==> config.mk <==
export PLATFORM = ihp-sg13g2
export DESIGN_NAME = execute_muldiv_unit
export DESIGN_NICKNAME = d
export VERILOG_FILES = /design/src/rtl/execute_muldiv_unit.sv
export SDC_FILE = /design/constraint.sdc
export NUM_CORES = 1
export LEC_CHECK = 0
export ABC_AREA = 1
export BUFFER_PORTS_ARGS = -buffer_cell sg13g2_buf_2
export CORE_ASPECT_RATIO = 0.5
export CORE_MARGIN = 20
export CORE_UTILIZATION = 40
export CTS_CLUSTER_DIAMETER = 80
export DETAILED_ROUTE_END_ITERATION = 10
export GPL_TIMING_DRIVEN = 0
export PLACE_DENSITY = 0.65
export RECOVER_POWER = 25
export SLEW_MARGIN = 30
export SYNTH_ARGS = -nofsm -noshare
export SYNTH_HDL_FRONTEND = slang
export SYNTH_SLANG_ARGS = --single-unit
==> constraint.sdc <==
create_clock -name clock -period 9.3 [get_ports clock]
set_clock_uncertainty 0.2 [all_clocks]
set_input_delay 0.93 -clock clock [delete_from_list [all_inputs] [get_ports clock]]
set_output_delay 0.93 -clock clock [all_outputs]
set_load 0.05 [all_outputs]
==> src/rtl/execute_muldiv_unit.sv <==
// Iterative MULT/DIV unit with architectural HI/LO registers, located in EX.
// Each mul/div runs NB_DATA shift iterations plus one sign-fix cycle in the background.
module execute_muldiv_unit #(
  parameter int unsigned NB_DATA     = 32,
  parameter int unsigned NB_FUNCTION = 6,
  parameter int unsigned NB_OP       = 6,
  parameter int unsigned NB_CNT      = 6
) (
  input  logic                   clock,
  input  logic                   reset_i,
  input  logic                   valid_i,
  input  logic                   ex_advance_i,
  input  logic [NB_OP-1:0]       opcode_i,
  input  logic [NB_FUNCTION-1:0] function_i,
  input  logic [NB_DATA-1:0]     data_ra_i,
  input  logic [NB_DATA-1:0]     data_rb_i,
  output logic [NB_DATA-1:0]     mf_data_o,
  output logic [NB_DATA-1:0]     hi_o,
  output logic [NB_DATA-1:0]     lo_o,
  output logic                   busy_o,
  output logic                   stall_o,
  output logic                   done_o
);

  localparam logic [NB_FUNCTION-1:0] FN_MFHI  = NB_FUNCTION'(6'h10);
  localparam logic [NB_FUNCTION-1:0] FN_MTHI  = NB_FUNCTION'(6'h11);
  localparam logic [NB_FUNCTION-1:0] FN_MFLO  = NB_FUNCTION'(6'h12);
  localparam logic [NB_FUNCTION-1:0] FN_MTLO  = NB_FUNCTION'(6'h13);
  localparam logic [NB_FUNCTION-1:0] FN_MULT  = NB_FUNCTION'(6'h18);
  localparam logic [NB_FUNCTION-1:0] FN_MULTU = NB_FUNCTION'(6'h19);
  localparam logic [NB_FUNCTION-1:0] FN_DIV   = NB_FUNCTION'(6'h1A);
  localparam logic [NB_FUNCTION-1:0] FN_DIVU  = NB_FUNCTION'(6'h1B);
  localparam logic [NB_CNT-1:0]      LAST_IT  = NB_CNT'(NB_DATA - 1);

  typedef enum logic [1:0] {ST_IDLE, ST_RUN, ST_FIX} state_e;

  state_e                 state_q, state_d;
  logic [NB_CNT-1:0]      count_q, count_d;
  logic [2*NB_DATA-1:0]   acc_q, acc_d;
  logic [NB_DATA-1:0]     a_q, a_d, b_q, b_d, rem_q, rem_d, ra_q, ra_d;
  logic [NB_DATA-1:0]     hi_q, hi_d, lo_q, lo_d;
  logic                   is_div_q, is_div_d, dbz_q, dbz_d, done_q, done_d;
  logic                   sign_quo_q, sign_quo_d, sign_rem_q, sign_rem_d;

  logic                   is_r, is_mul, is_dv, is_signed, is_mt, is_mf, known, busy, accept;
  logic [NB_DATA-1:0]     ra_mag, rb_mag, quo_neg, rem_neg;
  logic [NB_DATA:0]       mul_sum, div_shift, div_diff;
  logic                   div_ge;
  logic [2*NB_DATA-1:0]   prod_neg;

  // Instruction decode
  assign is_r      = (opcode_i == '0);
  assign is_mul    = is_r & ((function_i == FN_MULT) | (function_i == FN_MULTU));
  assign is_dv     = is_r & ((function_i == FN_DIV)  | (function_i == FN_DIVU));
  assign is_signed = (function_i == FN_MULT) | (function_i == FN_DIV);
  assign is_mt     = is_r & ((function_i == FN_MTHI) | (function_i == FN_MTLO));
  assign is_mf     = is_r & ((function_i == FN_MFHI) | (function_i == FN_MFLO));
  assign known     = is_mul | is_dv | is_mt | is_mf;
  assign busy      = (state_q != ST_IDLE);
  assign accept    = valid_i & ex_advance_i & ~busy & known;

  // Signed operands are iterated as magnitudes; 0x80000000 maps to 2^31 exactly
  assign ra_mag = (is_signed & data_ra_i[NB_DATA-1]) ? -data_ra_i : data_ra_i;
  assign rb_mag = (is_signed & data_rb_i[NB_DATA-1]) ? -data_rb_i : data_rb_i;

  // Per-iteration shift-add and restoring-divide datapath
  assign mul_sum   = {1'b0, acc_q[2*NB_DATA-1:NB_DATA]} + (b_q[0] ? {1'b0, a_q} : '0);
  assign div_shift = {rem_q, acc_q[NB_DATA-1]};
  assign div_ge    = (div_shift >= {1'b0, b_q});
  assign div_diff  = div_shift - {1'b0, b_q};
  assign prod_neg  = -acc_q;
  assign quo_neg   = -acc_q[NB_DATA-1:0];
  assign rem_neg   = -rem_q;

  always_ff @(posedge clock or negedge reset_i) begin
    if (!reset_i) begin
      state_q    <= ST_IDLE;
      count_q    <= '0;
      acc_q      <= '0;
      a_q        <= '0;
      b_q        <= '0;
      rem_q      <= '0;
      ra_q       <= '0;
      hi_q       <= '0;
      lo_q       <= '0;
      is_div_q   <= 1'b0;
      dbz_q      <= 1'b0;
      done_q     <= 1'b0;
      sign_quo_q <= 1'b0;
      sign_rem_q <= 1'b0;
    end else begin
      state_q    <= state_d;
      count_q    <= count_d;
      acc_q      <= acc_d;
      a_q        <= a_d;
      b_q        <= b_d;
      rem_q      <= rem_d;
      ra_q       <= ra_d;
      hi_q       <= hi_d;
      lo_q       <= lo_d;
      is_div_q   <= is_div_d;
      dbz_q      <= dbz_d;
      done_q     <= done_d;
      sign_quo_q <= sign_quo_d;
      sign_rem_q <= sign_rem_d;
    end
  end

  always_comb begin
    state_d    = state_q;
    count_d    = count_q;
    acc_d      = acc_q;
    a_d        = a_q;
    b_d        = b_q;
    rem_d      = rem_q;
    ra_d       = ra_q;
    hi_d       = hi_q;
    lo_d       = lo_q;
    is_div_d   = is_div_q;
    dbz_d      = dbz_q;
    done_d     = 1'b0;
    sign_quo_d = sign_quo_q;
    sign_rem_d = sign_rem_q;
    case (state_q)
      ST_IDLE: begin
        if (accept && is_mt) begin
          if (function_i == FN_MTHI) hi_d = data_ra_i;
          else                       lo_d = data_ra_i;
        end else if (accept && (is_mul || is_dv)) begin
          state_d    = ST_RUN;
          count_d    = '0;
          a_d        = ra_mag;
          b_d        = rb_mag;
          rem_d      = '0;
          acc_d      = is_dv ? {{NB_DATA{1'b0}}, ra_mag} : '0;
          ra_d       = data_ra_i;
          is_div_d   = is_dv;
          dbz_d      = is_dv & (data_rb_i == '0);
          sign_quo_d = is_signed & (data_ra_i[NB_DATA-1] ^ data_rb_i[NB_DATA-1]);
          sign_rem_d = is_signed & data_ra_i[NB_DATA-1];
        end
      end
      ST_RUN: begin
        if (is_div_q) begin
          acc_d = {acc_q[2*NB_DATA-1:NB_DATA], acc_q[NB_DATA-2:0], div_ge};
          rem_d = div_ge ? NB_DATA'(div_diff) : NB_DATA'(div_shift);
        end else begin
          acc_d = {mul_sum, acc_q[NB_DATA-1:1]};
          b_d   = b_q >> 1;
        end
        count_d = count_q + NB_CNT'(1);
        if (count_q == LAST_IT) state_d = ST_FIX;
      end
      ST_FIX: begin
        if (dbz_q) begin
          hi_d = ra_q;
          lo_d = '1;
        end else if (is_div_q) begin
          lo_d = sign_quo_q ? quo_neg : acc_q[NB_DATA-1:0];
          hi_d = sign_rem_q ? rem_neg : rem_q;
        end else begin
          {hi_d, lo_d} = sign_quo_q ? prod_neg : acc_q;
        end
        done_d  = 1'b1;
        state_d = ST_IDLE;
      end
      default: state_d = ST_IDLE;
    endcase
  end

  assign mf_data_o = (is_r && (function_i == FN_MFHI)) ? hi_q : lo_q;
  assign hi_o      = hi_q;
  assign lo_o      = lo_q;
  assign busy_o    = busy;
  assign stall_o   = valid_i & busy & known;
  assign done_o    = done_q;

endmodule

### Word-level counts from Yosys, hierarchy flattened

Index checks and enable logic that the tools add are counted.

* bits of input ports: 80
* output and inout bits: 99
* bits in registers: 269

* multiplexer cells: 39
* bitwise gates (word level): 24
* $lt $le $gt $ge: 1
* equal/unequal tests: 19
* add/subtract/negate cells: 8
* reductions and logical operators: 17

Operators with widths (count)
* $mux 32: 22
* $mux 64: 4
* $pmux 32 s2: 4
* $neg 32->32: 4
* $pmux 64 s2: 1
* $neg 64->64: 1
* $eq 6x5->1 const B: 9
* $add 32x32->33: 1
* $ge 33x32->1: 1
* $logic_not 32->1: 1
* $sub 32x32->32: 1
* $ne 2x2->1 const B: 8
* $reduce_and 3->1: 5
* $and 1x1->1: 13
* $mux 6: 2
* $pmux 6 s2: 1
* $or 1x1->1: 8
* $reduce_and 4->1: 2
* $add 6x1->6 const B: 1
* $logic_not 6->1: 1
* $mux 2: 3
* $reduce_bool 2->1: 3
* $pmux 2 s2: 1
* $logic_and 1x1->1: 3
* 7 further kinds: 8

### Logic depth before layout (Yosys ltp)

Gate-level depths: netlist (run 1).

* depth after elaboration: 11
* gate-level depth with buffers: 47
* depth with buffers taken out: 46

### Least setup slack after synthesis (run 1)

Ideal clock, no wire load.

* kind: input-to-reg
* start point: input port data_ra_i[0]
* end point: register acc_q[30]
* required time: 8.971 ns
* setup time: 0.129 ns
* stages on the path: 36
* path buffers: 1
* arrival time: 3.572 ns
* slack: 5.399 ns
* cell sequence: buf_1 -> inv_1 -> nand3_1 -> nand2b_1 -> nor2_1 -> nand2_1 -> nor2_1 -> nand3_1 -> nor2_1 -> inv_1 -> nor2_1 -> nand3_1 -> nor2_1 -> inv_1 -> nor2_1 -> inv_1 -> nor2_1 -> nand3_1 -> nor2_1 -> inv_1 -> nor2_1 -> inv_1 -> nor2_1 -> nand3_1 -> nor2_1 -> inv_1 -> nor2_1 -> inv_1 -> nor2_1 -> nand3_1 -> nor2_1 -> nand2_1 -> nand2_1 -> xnor2_1 -> nand2_1 -> a22oi_1

* cells in the longest elaborated chain, start to end: 6

Ends and longest elaborated chain
* start: declaration: RTL line 15 `input logic [NB_DATA-1:0] data_ra_i,`
* $neg 32->32: RTL line 63 `assign ra_mag = (is_signed & data_ra_i[NB_DATA-1]) ? -data_ra_i : data_ra_i;`
* $mux 32: RTL line 63
* $mux 32: RTL line 135 `acc_d = is_dv ? {{NB_DATA{1'b0}}, ra_mag} : '0;`
* $mux 64: RTL line 129 `end else if (accept && (is_mul || is_dv)) begin`
* $mux 64: RTL line 126 `if (accept && is_mt) begin`
* $pmux 64 s2: RTL line 124 `case (state_q)`
* end signal: assignment: RTL line 79 `acc_q <= '0;`
* end signal: assignment: RTL line 94 `acc_q <= acc_d;`
* end: declaration: RTL line 39 `logic [2*NB_DATA-1:0] acc_q, acc_d;`

No other way between the ends. The select of a mux whose other input is x is not followed.
A chain may end at the register's enable or synchronous reset.

### Worst setup path after layout (run 1)

* start point: input port data_ra_i[0]
* end point: register a_q[31]

* cells in the longest elaborated chain, start to end: 2

Ends and longest elaborated chain
* $neg 32->32: RTL line 63
* $mux 32: RTL line 63
* end signal: assignment: RTL line 80 `a_q <= '0;`
* end signal: assignment: RTL line 95 `a_q <= a_d;`
* end: declaration: RTL line 40 `logic [NB_DATA-1:0] a_q, a_d, b_q, b_d, rem_q, rem_d, ra_q, ra_d;`

No other way between the ends.

==> results.txt, run 1 <==
----------------------------------------------------
[Die]
  Io pins ... 179
  Taps Inserted ... 0
  X dimension of the die ... 455 um
  Total Die Area ... 112,000 sq um
  Vert. Die Dim ... 247 um
  Initial Util ... 40.7%
  Row Count ... 54
  Core box area ... 84,600 sq um

[Timing]
  Post-route fraction of the period consumed by the critical path ... 49.6%
  F_max ... 217 MHz
  Final number of hold-violating endpoints ... 0
  RSZ-0062 raised after global routing ... false
  Tightest Pin Transition ... 376 ps
  Max Slew Vio Count ... 0
  Pins over their fanout limit ... 0
  Relative slew slack ... 85.0%
  Clock period minus worst slack ... 4610 ps
  # setup viols final ... 0
  Final setup TNS ... 0 ps
  Worst hold margin ... 79.5 ps

[Run]
  Total of max-cap violations ... 0

[CTS]
  Number of levels in the clock H-tree ... 3
  Post-CTS sizing ... 0
  Number of buffers added by the clock tree synthesis step ... 43
  Total of hold buffers inserted after clock tree synthesis ... 0
  Post-CTS setup buffer count ... 0
  TritonCTS clock tree ... built
  Root buffer cell ... sg13g2_buf_16
  Worst-skew pair later-pin latency ... 280 ps
  Maximum number of buffers from clock root to sink ... 3
  Clock-pin slew on the worst setup and hold paths ... 20 ps
  Clock sink count ... 268

[Detailed routing]
  DRC Markers ... 0
  Drt pass-1 iters ... 5
  Vias ... 21,143
  Final antenna-violating net count ... 0
  Average wire per standard cell ... 34.6 um
  DRT Wirelength ... 110 mm
  Number of DRC markers after the initial detailed-route iteration ... 1,701
  Ratio of routed vias to standard cells ... 6.66

[Global routing]
  GRT Metal3 Usage ... 21.5%
  Busiest layer in global routing ... Metal2
  Vias in the first global route ... 20,012
  GRT Overall Usage ... 12.3%
  Global-route wire length before repair ... 157 mm
  Global-route track usage on Metal2 ... 27.6%
  Number of antenna violations at the first check in global routing ... 0
  Sum of overflow across all layers after global routing ... 0
  Maximum number of pins on one net before global-route repair ... 11
  GR Util Metal4 ... 0.719%

[Synthesis]
  FF+latch count, synth ... 268
  Synthesized net count ... 2,852
  Mean instance size in the synthesized netlist ... 12.4 sq um
  Synth unique cells ... 32
  Synthesized netlist cell count ... 2,772
  Area of the mapped netlist ... 34,400 sq um
  Sequential area share after synthesis ... 38.2%
  Warning count from the yosys run ... 1

[Hold path]
  Min-delay worst type ... reg -> reg

[Power]
  Peak ir drop on the vdd network ... 3.18 mV
  Net switching power ... 1.10 mW
  Part of the power in registers ... 44.5%
  Combinational cell fraction of total power ... 25.4%
  Share of power burned in the clock network ... 30.1%
  Total Power ... 3.92 mW
  Internal power consumption ... 2.82 mW
  Power per Cell Area ... 99.7 nW/um^2
  Leakage component of the power ... 2990 nW
  Fraction of power spent switching nets ... 28.0%

[Placement]
  Placed Instance Area ... 37,200 sq um
  Dpl hpwl ... 90.7 mm
  Port-buffer cells ... 161
  Routability-driven placement congestion ratio ... 0.525

[Layout]
  Count of filler cells inserted in the layout ... 5,306
  Fin area ... 39,300 sq um
  Fraction of layout cells with a size suffix above 1 ... 7.06%
  Net count, final ... 3,247
  Synth-to-layout area growth ... 14.4%
  Antenna diode instance count ... 0

[Setup path]
  Peak fanout along the critical path ... 6
  Longest individual stage delay on the worst path ... 190 ps
  Data required, critical path ... 9240 ps
  Crit end category ... flip-flop
  Classification of the worst setup path ... in -> reg
  Startpoint class of the critical path ... input port
  Crit path top cell by count ... sg13g2_nor2_1
  Max stage delay cell, worst path ... sg13g2_nand3_1
  Worst EP arrival ... 4560 ps

[Outcome]
  Result of the run ... finished clean

----------------------------------------------------
-- layer usage --
metal   part of all wire [%]  up-vias  wire, um
Metal4                   6.9       62      7570
Metal1                     -    10194         -
Metal5                  0.49        -       543
Metal2                    45     9935     49400
Metal3                    48      952     52300
-- metrics by stage --
step / utilization [%] / std cells / setup WS (ps)
2_1_floorplan: - / 2772 / 5400
3_3_place_gp: 42.4 / 2933 / 4300
3_5_place_dp: 44.0 / 3121 / 4590
4_1_cts: 46.7 / 3172 / 4870
5_1_grt: 46.5 / 3173 / 4420
6_report: 46.5 / 3173 / 4690
-- path summary, 6_finish.rpt --
check                                  start    endpoint  slack (ps)  cells after the start
worst min register to register    count_q[4]  count_q[4]          80                      2
worst max register to register      acc_q[1]    hi_o[31]        4770                     38
max in group asynchronous            reset_i    acc_q[0]        6870                      6
min in group asynchronous            reset_i  sign_rem_q        1090                      3
worst min-delay path              count_q[4]  count_q[4]          80                      2
worst max-delay path            data_ra_i[0]     a_q[31]        4690                     35
-- cells in the final DEF (no fill, tap or decap), drive strengths merged, types with 3 or more instances in the layout --
master,instances
nand3b,28
and2,5
a22oi,114
o21ai,381
nor3,53
nand2,411
inv,346
nand3,174
a21o,23
dfrbpq,268
and3,4
nor2,230
xor2,15
a221oi,16
nand2b,54
a21oi,304
nor4,3
nor2b,25
buf,632
xnor2,60
nand4,6
mux2,19
-- synthesized netlist by cell type, drive strengths merged --
| cell type | instances | area share, % |
|---|---|---|
| nand3b | 28 | 1.0 |
| a21oi | 304 | 8.0 |
| nor4 | 3 | 0.095 |
| dfrbpq | 268 | 38 |
| xor2 | 15 | 0.63 |
| and2 | 5 | 0.13 |
| a22oi | 114 | 3.6 |
| a221oi | 16 | 0.68 |
| inv | 345 | 5.5 |
| a21o | 23 | 0.85 |
| or4 | 1 | 0.042 |
| xnor2 | 60 | 2.5 |
| nand2b | 54 | 1.4 |
| or2 | 1 | 0.026 |
| nor3 | 53 | 1.4 |
| nor2b | 25 | 0.67 |
| nand2 | 411 | 8.9 |
| mux2 | 19 | 1.0 |
| o21ai | 381 | 10 |
| nor2 | 230 | 5.1 |
| nand4 | 6 | 0.19 |
| nand3 | 174 | 4.6 |
| buf | 232 | 5.1 |
| and3 | 4 | 0.15 |
-- flip-flops by register name, indices dropped and copies added (netlist names) --
signal	flops
count_q	6
dbz_q	1
state_q	2
hi_o	32
lo_o	32
is_div_q	1
sign_rem_q	1
rem_q	32
b_q	32
done_o	1
a_q	32
sign_quo_q	1
ra_q	31
acc_q	64
-- critical path: cells and delay by family --
| family | cells | cell delay, ps |
|---|---|---|
| AO/OA/AOI/OAI | 2 | 240 |
| buffers and inverters | 9 | 560 |
| AND/OR/NAND/NOR | 24 | 2830 |
-- cell families (layout without fill, tap and decap cells) --
kind of cell / Yosys count / after routing / share of synthesized area (%)
flip-flops: 268 / 268 / 38.2
multiplexers: 19 / 19 / 1.00
AND/OR/NAND/NOR: 995 / 995 / 23.8
buffers and inverters: 577 / 978 / 10.6
XOR/XNOR: 75 / 75 / 3.17
AO/OA/AOI/OAI: 838 / 838 / 23.2
-- layout make-up --
type	count	area [sq um]	share of cell area [%]
multi-input cells	1927	17600	44.8
flip-flops and latches	268	13100	33.4
repair buffers	350	2710	6.89
clock buffers	50	2250	5.71
inverters	345	1880	4.77
plain buffers	232	1770	4.49
clock inverters	1	5.44	0.0138
-- power groups by stage --
stage               sequential (mW)  clock [mW]  combinational [mW]
floorplan                      1.74           0               0.729
global placement               1.77           0               0.924
detailed placement             1.76           0               0.966
CTS                            1.75        1.17               0.974
global route                   1.76        1.21                1.10
finish                         1.75        1.18               0.995
Note: power is estimated with default switching activity, not from simulation.
==> run 2, diff against run 1 <==
--- a/config.mk
+++ b/config.mk
@@ -5,7 +5,7 @@
 export SDC_FILE = /design/constraint.sdc
 export NUM_CORES = 1
 export LEC_CHECK = 0
-export ABC_AREA = 1
+export ABC_AREA = 0
 export BUFFER_PORTS_ARGS = -buffer_cell sg13g2_buf_2
 export CORE_ASPECT_RATIO = 0.5
 export CORE_MARGIN = 20
@@ -13,7 +13,7 @@
 export CTS_CLUSTER_DIAMETER = 80
 export DETAILED_ROUTE_END_ITERATION = 10
 export GPL_TIMING_DRIVEN = 0
-export PLACE_DENSITY = 0.65
+export PLACE_DENSITY = 0.67
 export RECOVER_POWER = 25
 export SLEW_MARGIN = 30
 export SYNTH_ARGS = -nofsm -noshare
==> constraint.sdc (replaced) <==
create_clock -name clock -period 4.1 [get_ports clock]
set_clock_uncertainty 0.2 [all_clocks]
set_input_delay 0.41 -clock clock [delete_from_list [all_inputs] [get_ports clock]]
set_output_delay 0.41 -clock clock [all_outputs]
set_load 0.05 [all_outputs]
==> results.txt, run 2 <==
----------------------------------------------------
[CTS]
  Number of levels in the clock H-tree ... 3 (unchanged)
  TritonCTS clock tree ... built
  Worst-skew pair later-pin latency ... 280 ps (about the same)
  Maximum number of buffers from clock root to sink ... 3 (unchanged)
  Clock-pin slew on the worst setup and hold paths ... 30 ps (about the same)
  Clock sink count ... 268 (unchanged)
  Number of buffers added by the clock tree synthesis step ... 44 (+2.3%)
  Post-CTS setup buffer count ... 0 (unchanged)
  Root buffer cell ... sg13g2_buf_16

[Layout]
  Most frequent standard cell in the layout excluding fill and tap cells ... sg13g2_buf_1
  Final core utilization ... 46.4% (-0.10 points)
  Synth-to-layout area growth ... 13.6%
  Fraction of layout cells with a size suffix above 1 ... 6.85% (-0.21 points)
  Net count, final ... 3,256 (+0.28%)
  Final Non-Filler Cells ... 3,183 (+0.32%)
  Top reg by flops ... acc_q
  Largest register FFs ... 64 (unchanged)
  Antenna diode instance count ... 0 (unchanged)
  Most frequent cells in the layout ... sg13g2_buf_1, sg13g2_o21ai_1, sg13g2_nand2_1, sg13g2_dfrbpq_1, sg13g2_nor2_1

[Hold path]
  Hold Path End ... ra_q[9]
  Min-delay worst type ... reg -> reg
  Launch instance of the worst min-delay path ... ra_q[9]
  Hold path depth ... 2 (unchanged)

[Timing]
  RSZ-0062 raised after global routing ... false
  Relative slew slack ... 80.8% (-4.2 points)
  Clock period minus worst slack ... 3870 ps
  Final number of hold-violating endpoints ... 0 (unchanged)
  Pins over their fanout limit ... 0 (unchanged)
  # setup viols final ... 0 (unchanged)
  Max Slew Vio Count ... 0 (unchanged)
  Post-route fraction of the period consumed by the critical path ... 94.4%
  Tightest Pin Transition ... 481 ps (+104 ps)
  F_max ... 258 MHz

[Placement]
  Number of instances in the placed design ... 3,130 (+0.29%)
  Dpl hpwl ... 94.4 mm (+4.0%)
  Port-buffer cells ... 153 (-5.0%)
  Routability-driven placement congestion ratio ... 0.550 (+4.7%)

[Detailed routing]
  Wire length on Metal4 ... 7.77 mm (+2.6%)
  Final antenna-violating net count ... 0 (unchanged)
  Drt pass-1 iters ... 5 (unchanged)
  Routed length on Metal2 ... 50.1 mm (+1.5%)
  Ratio of routed vias to standard cells ... 6.76 (+1.5%)
  Vias ... 21,520 (+1.8%)
  DRT Wirelength ... 114 mm (+3.7%)
  Average wire per standard cell ... 35.8 um (+3.4%)
  Metal3 wirelength from detailed routing ... 54.1 mm (+3.4%)
  Number of DRC markers after the initial detailed-route iteration ... 1,819 (+6.9%)
  DRC Markers ... 0 (unchanged)

[Power]
  Power per Cell Area ... 234 nW/um^2 (+140%)
  Leakage component of the power ... 3260 nW (+9.2%)
  Peak ir drop on the vdd network ... 4.21 mV (+32%)
  Total Power ... 9.95 mW (+150%)

[Setup path]
  Data required, critical path ... 4050 ps (-5190 ps)
  Depth of the worst register-to-register path ... 20 (-47%)
  Register-to-register setup slack ... 230 ps (-4540 ps)
  Worst setup path startpoint ... b_q[0]
  CP Buf/Inv Count ... 17 (+8)
  Max stage delay cell, worst path ... sg13g2_buf_1
  Ordered list of cells on the worst path ... buf_4 -> buf_2 -> buf_1 -> buf_2 -> buf_1 -> buf_2 -> buf_1 -> buf_2 -> buf_1 -> buf_1 -> buf_1 -> buf_1 -> buf_1 -> buf_2 -> buf_2 -> buf_1 -> buf_2 -> a21oi_1 -> nor3_1 -> a21o_1
  Crit end category ... flip-flop
  Longest individual stage delay on the worst path ... 230 ps (+40 ps)
  Startpoint class of the critical path ... flip-flop
  Classification of the worst setup path ... reg -> reg
  Critical R2R Capture ... acc_q[63]
  Worst EP arrival ... 3820 ps (-740 ps)
  Crit path top cell by count ... sg13g2_buf_1
  Crit path max-delay family ... buffers and inverters
  Reg2reg start ... b_q[0]
  Peak fanout along the critical path ... 8 (+2)

[Synthesis]
  Top cells by instance count after synthesis ... sg13g2_buf_1, sg13g2_o21ai_1, sg13g2_nand2_1
  FF+latch count, synth ... 268 (unchanged)
  Xor and xnor fraction of the mapped netlist area ... 10.1% (+7.0 points)
  Synthesized net count ... 2,845 (-0.25%)
  Synthesized netlist cell count ... 2,765 (-0.25%)
  Compound-gate portion of the synthesized area ... 19.1% (-4.1 points)
  Post-synthesis share of cell area spent on and, or, nand and nor gates ... 22.3% (-1.6 points)
  Mean instance size in the synthesized netlist ... 13.5 sq um (+8.9%)
  Warning count from the yosys run ... 1 (unchanged)
  Ys flop type ... sg13g2_dfrbpq_1
  Cells taking the most area after synthesis ... sg13g2_dfrbpq_1, sg13g2_o21ai_1, sg13g2_xnor2_1
  Sequential area share after synthesis ... 35.1% (-3.0 points)
  Area of the mapped netlist ... 37,400 sq um (+8.7%)
  Synth unique cells ... 33 (+3.1%)
  Post-synth top area share ... 35.1% (-3.0 points)
  Most frequent cell after synthesis ... sg13g2_buf_1
  Main combinational cell family by area after synthesis ... simple AND/OR/NAND/NOR gates
  Multiplexer share of the synthesized area ... 3.59% (+2.6 points)
  Cell type with the highest aggregate area in the netlist ... sg13g2_dfrbpq_1

[Run]
  Total of max-cap violations ... 0 (unchanged)

[Die]
  X dimension of the die ... 472 um (+3.9%)
  Core box area ... 91,400 sq um (+8.1%)
  Row Count ... 56 (+3.7%)
  Io pins ... 179 (unchanged)
  Vert. Die Dim ... 256 um (+3.6%)
  Total Die Area ... 121,000 sq um (+7.6%)
  Taps Inserted ... 0 (unchanged)
  Initial Util ... 40.9% (+0.20 points)

[Global routing]
  Maximum number of pins on one net before global-route repair ... 9 (-2)
  Number of antenna violations at the first check in global routing ... 0 (unchanged)
  GRT Overall Usage ... 12.0% (-0.34 points)
  Vias in the first global route ... 20,644 (+3.2%)
  Sum of overflow across all layers after global routing ... 0 (unchanged)
  Global-route wire length before repair ... 165 mm (+4.7%)

[Outcome]
  Result of the run ... finished clean

----------------------------------------------------
-- run 2: changes by cell type after synthesis, sizes merged, moves of 41 or more --
cell	previous run	this run
and2	5	46
xnor2	60	174
buf	232	378
a21oi	304	174
a221oi	16	82
nor2	230	178
nand2	411	306
a22oi	114	72
nor4	3	44
xor2	15	87
nand3	174	57
mux2	19	74
inv	345	122
o21ai	381	319
-- run 2: layer usage --
layer	part of all wire [%]	GRT usage (%)	vias up
Metal1	-	-	10370
Metal2	44	26.6	9985
Metal4	6.8	0.527	71
Metal5	1.6	0.570	-
Metal3	48	20.6	1094
-- run 2: worst max path at each step --
stage                     cells past startpoint         to
after global routing                         20  acc_q[63]
final                                        20  acc_q[63]
after detailed placement                     20  acc_q[54]
after CTS                                    20  acc_q[63]
after global placement                        1    b_q[11]
after floorplan                              18    a_q[31]
-- run 2: area by class of cell --
type,instances,area (sq um)
Buffer,378,2970
Clock buffer,50,2250
Clock inverter,3,27.2
Fill cell,5595,49000
Inverter,122,664
Multi-Input combinational cell,1997,20600
Sequential cell,268,13100
Timing Repair Buffer,365,2820
-- run 2: cell families (layout without fill, tap and decap cells) --
family / count (synthesis) / after routing
AO/OA/AOI/OAI: 702 / 702
XOR/XNOR: 261 / 261
buffers and inverters: 500 / 918
flip-flops: 268 / 268
multiplexers: 74 / 74
AND/OR/NAND/NOR: 960 / 960
-- run 2: timing repair --
action | in CTS | in global routing
hold buffers | 0 | 0
resized for setup | 0 | 2
setup endpoints to repair | 0 | 7
-- run 2: metrics by stage --
step                      cell area (sq um)  worst slack [ps]  TNS [ps]  hold slack (ps)
final                                 42500               231         0             87.5
after global placement                38800              -301    -40970             72.2
after detailed placement              40300               118         0             76.2
after CTS                             42600              83.0         0             85.1
after global routing                  42500              41.9         0             94.6
after floorplan                       37400              1430         0             59.5
-- run 2: worst min-delay path, delay by kind of cell (launching register included) --
kind | cells | cell delay [ps]
compound gates | 1 | 40
simple gates | 1 | 40
flops | 1 | 180
-- run 2: report_power, final --
part           switching, mW  internal [mW]
registers              0.139           4.11
logic                   2.02           1.01
clock network          0.907           1.76
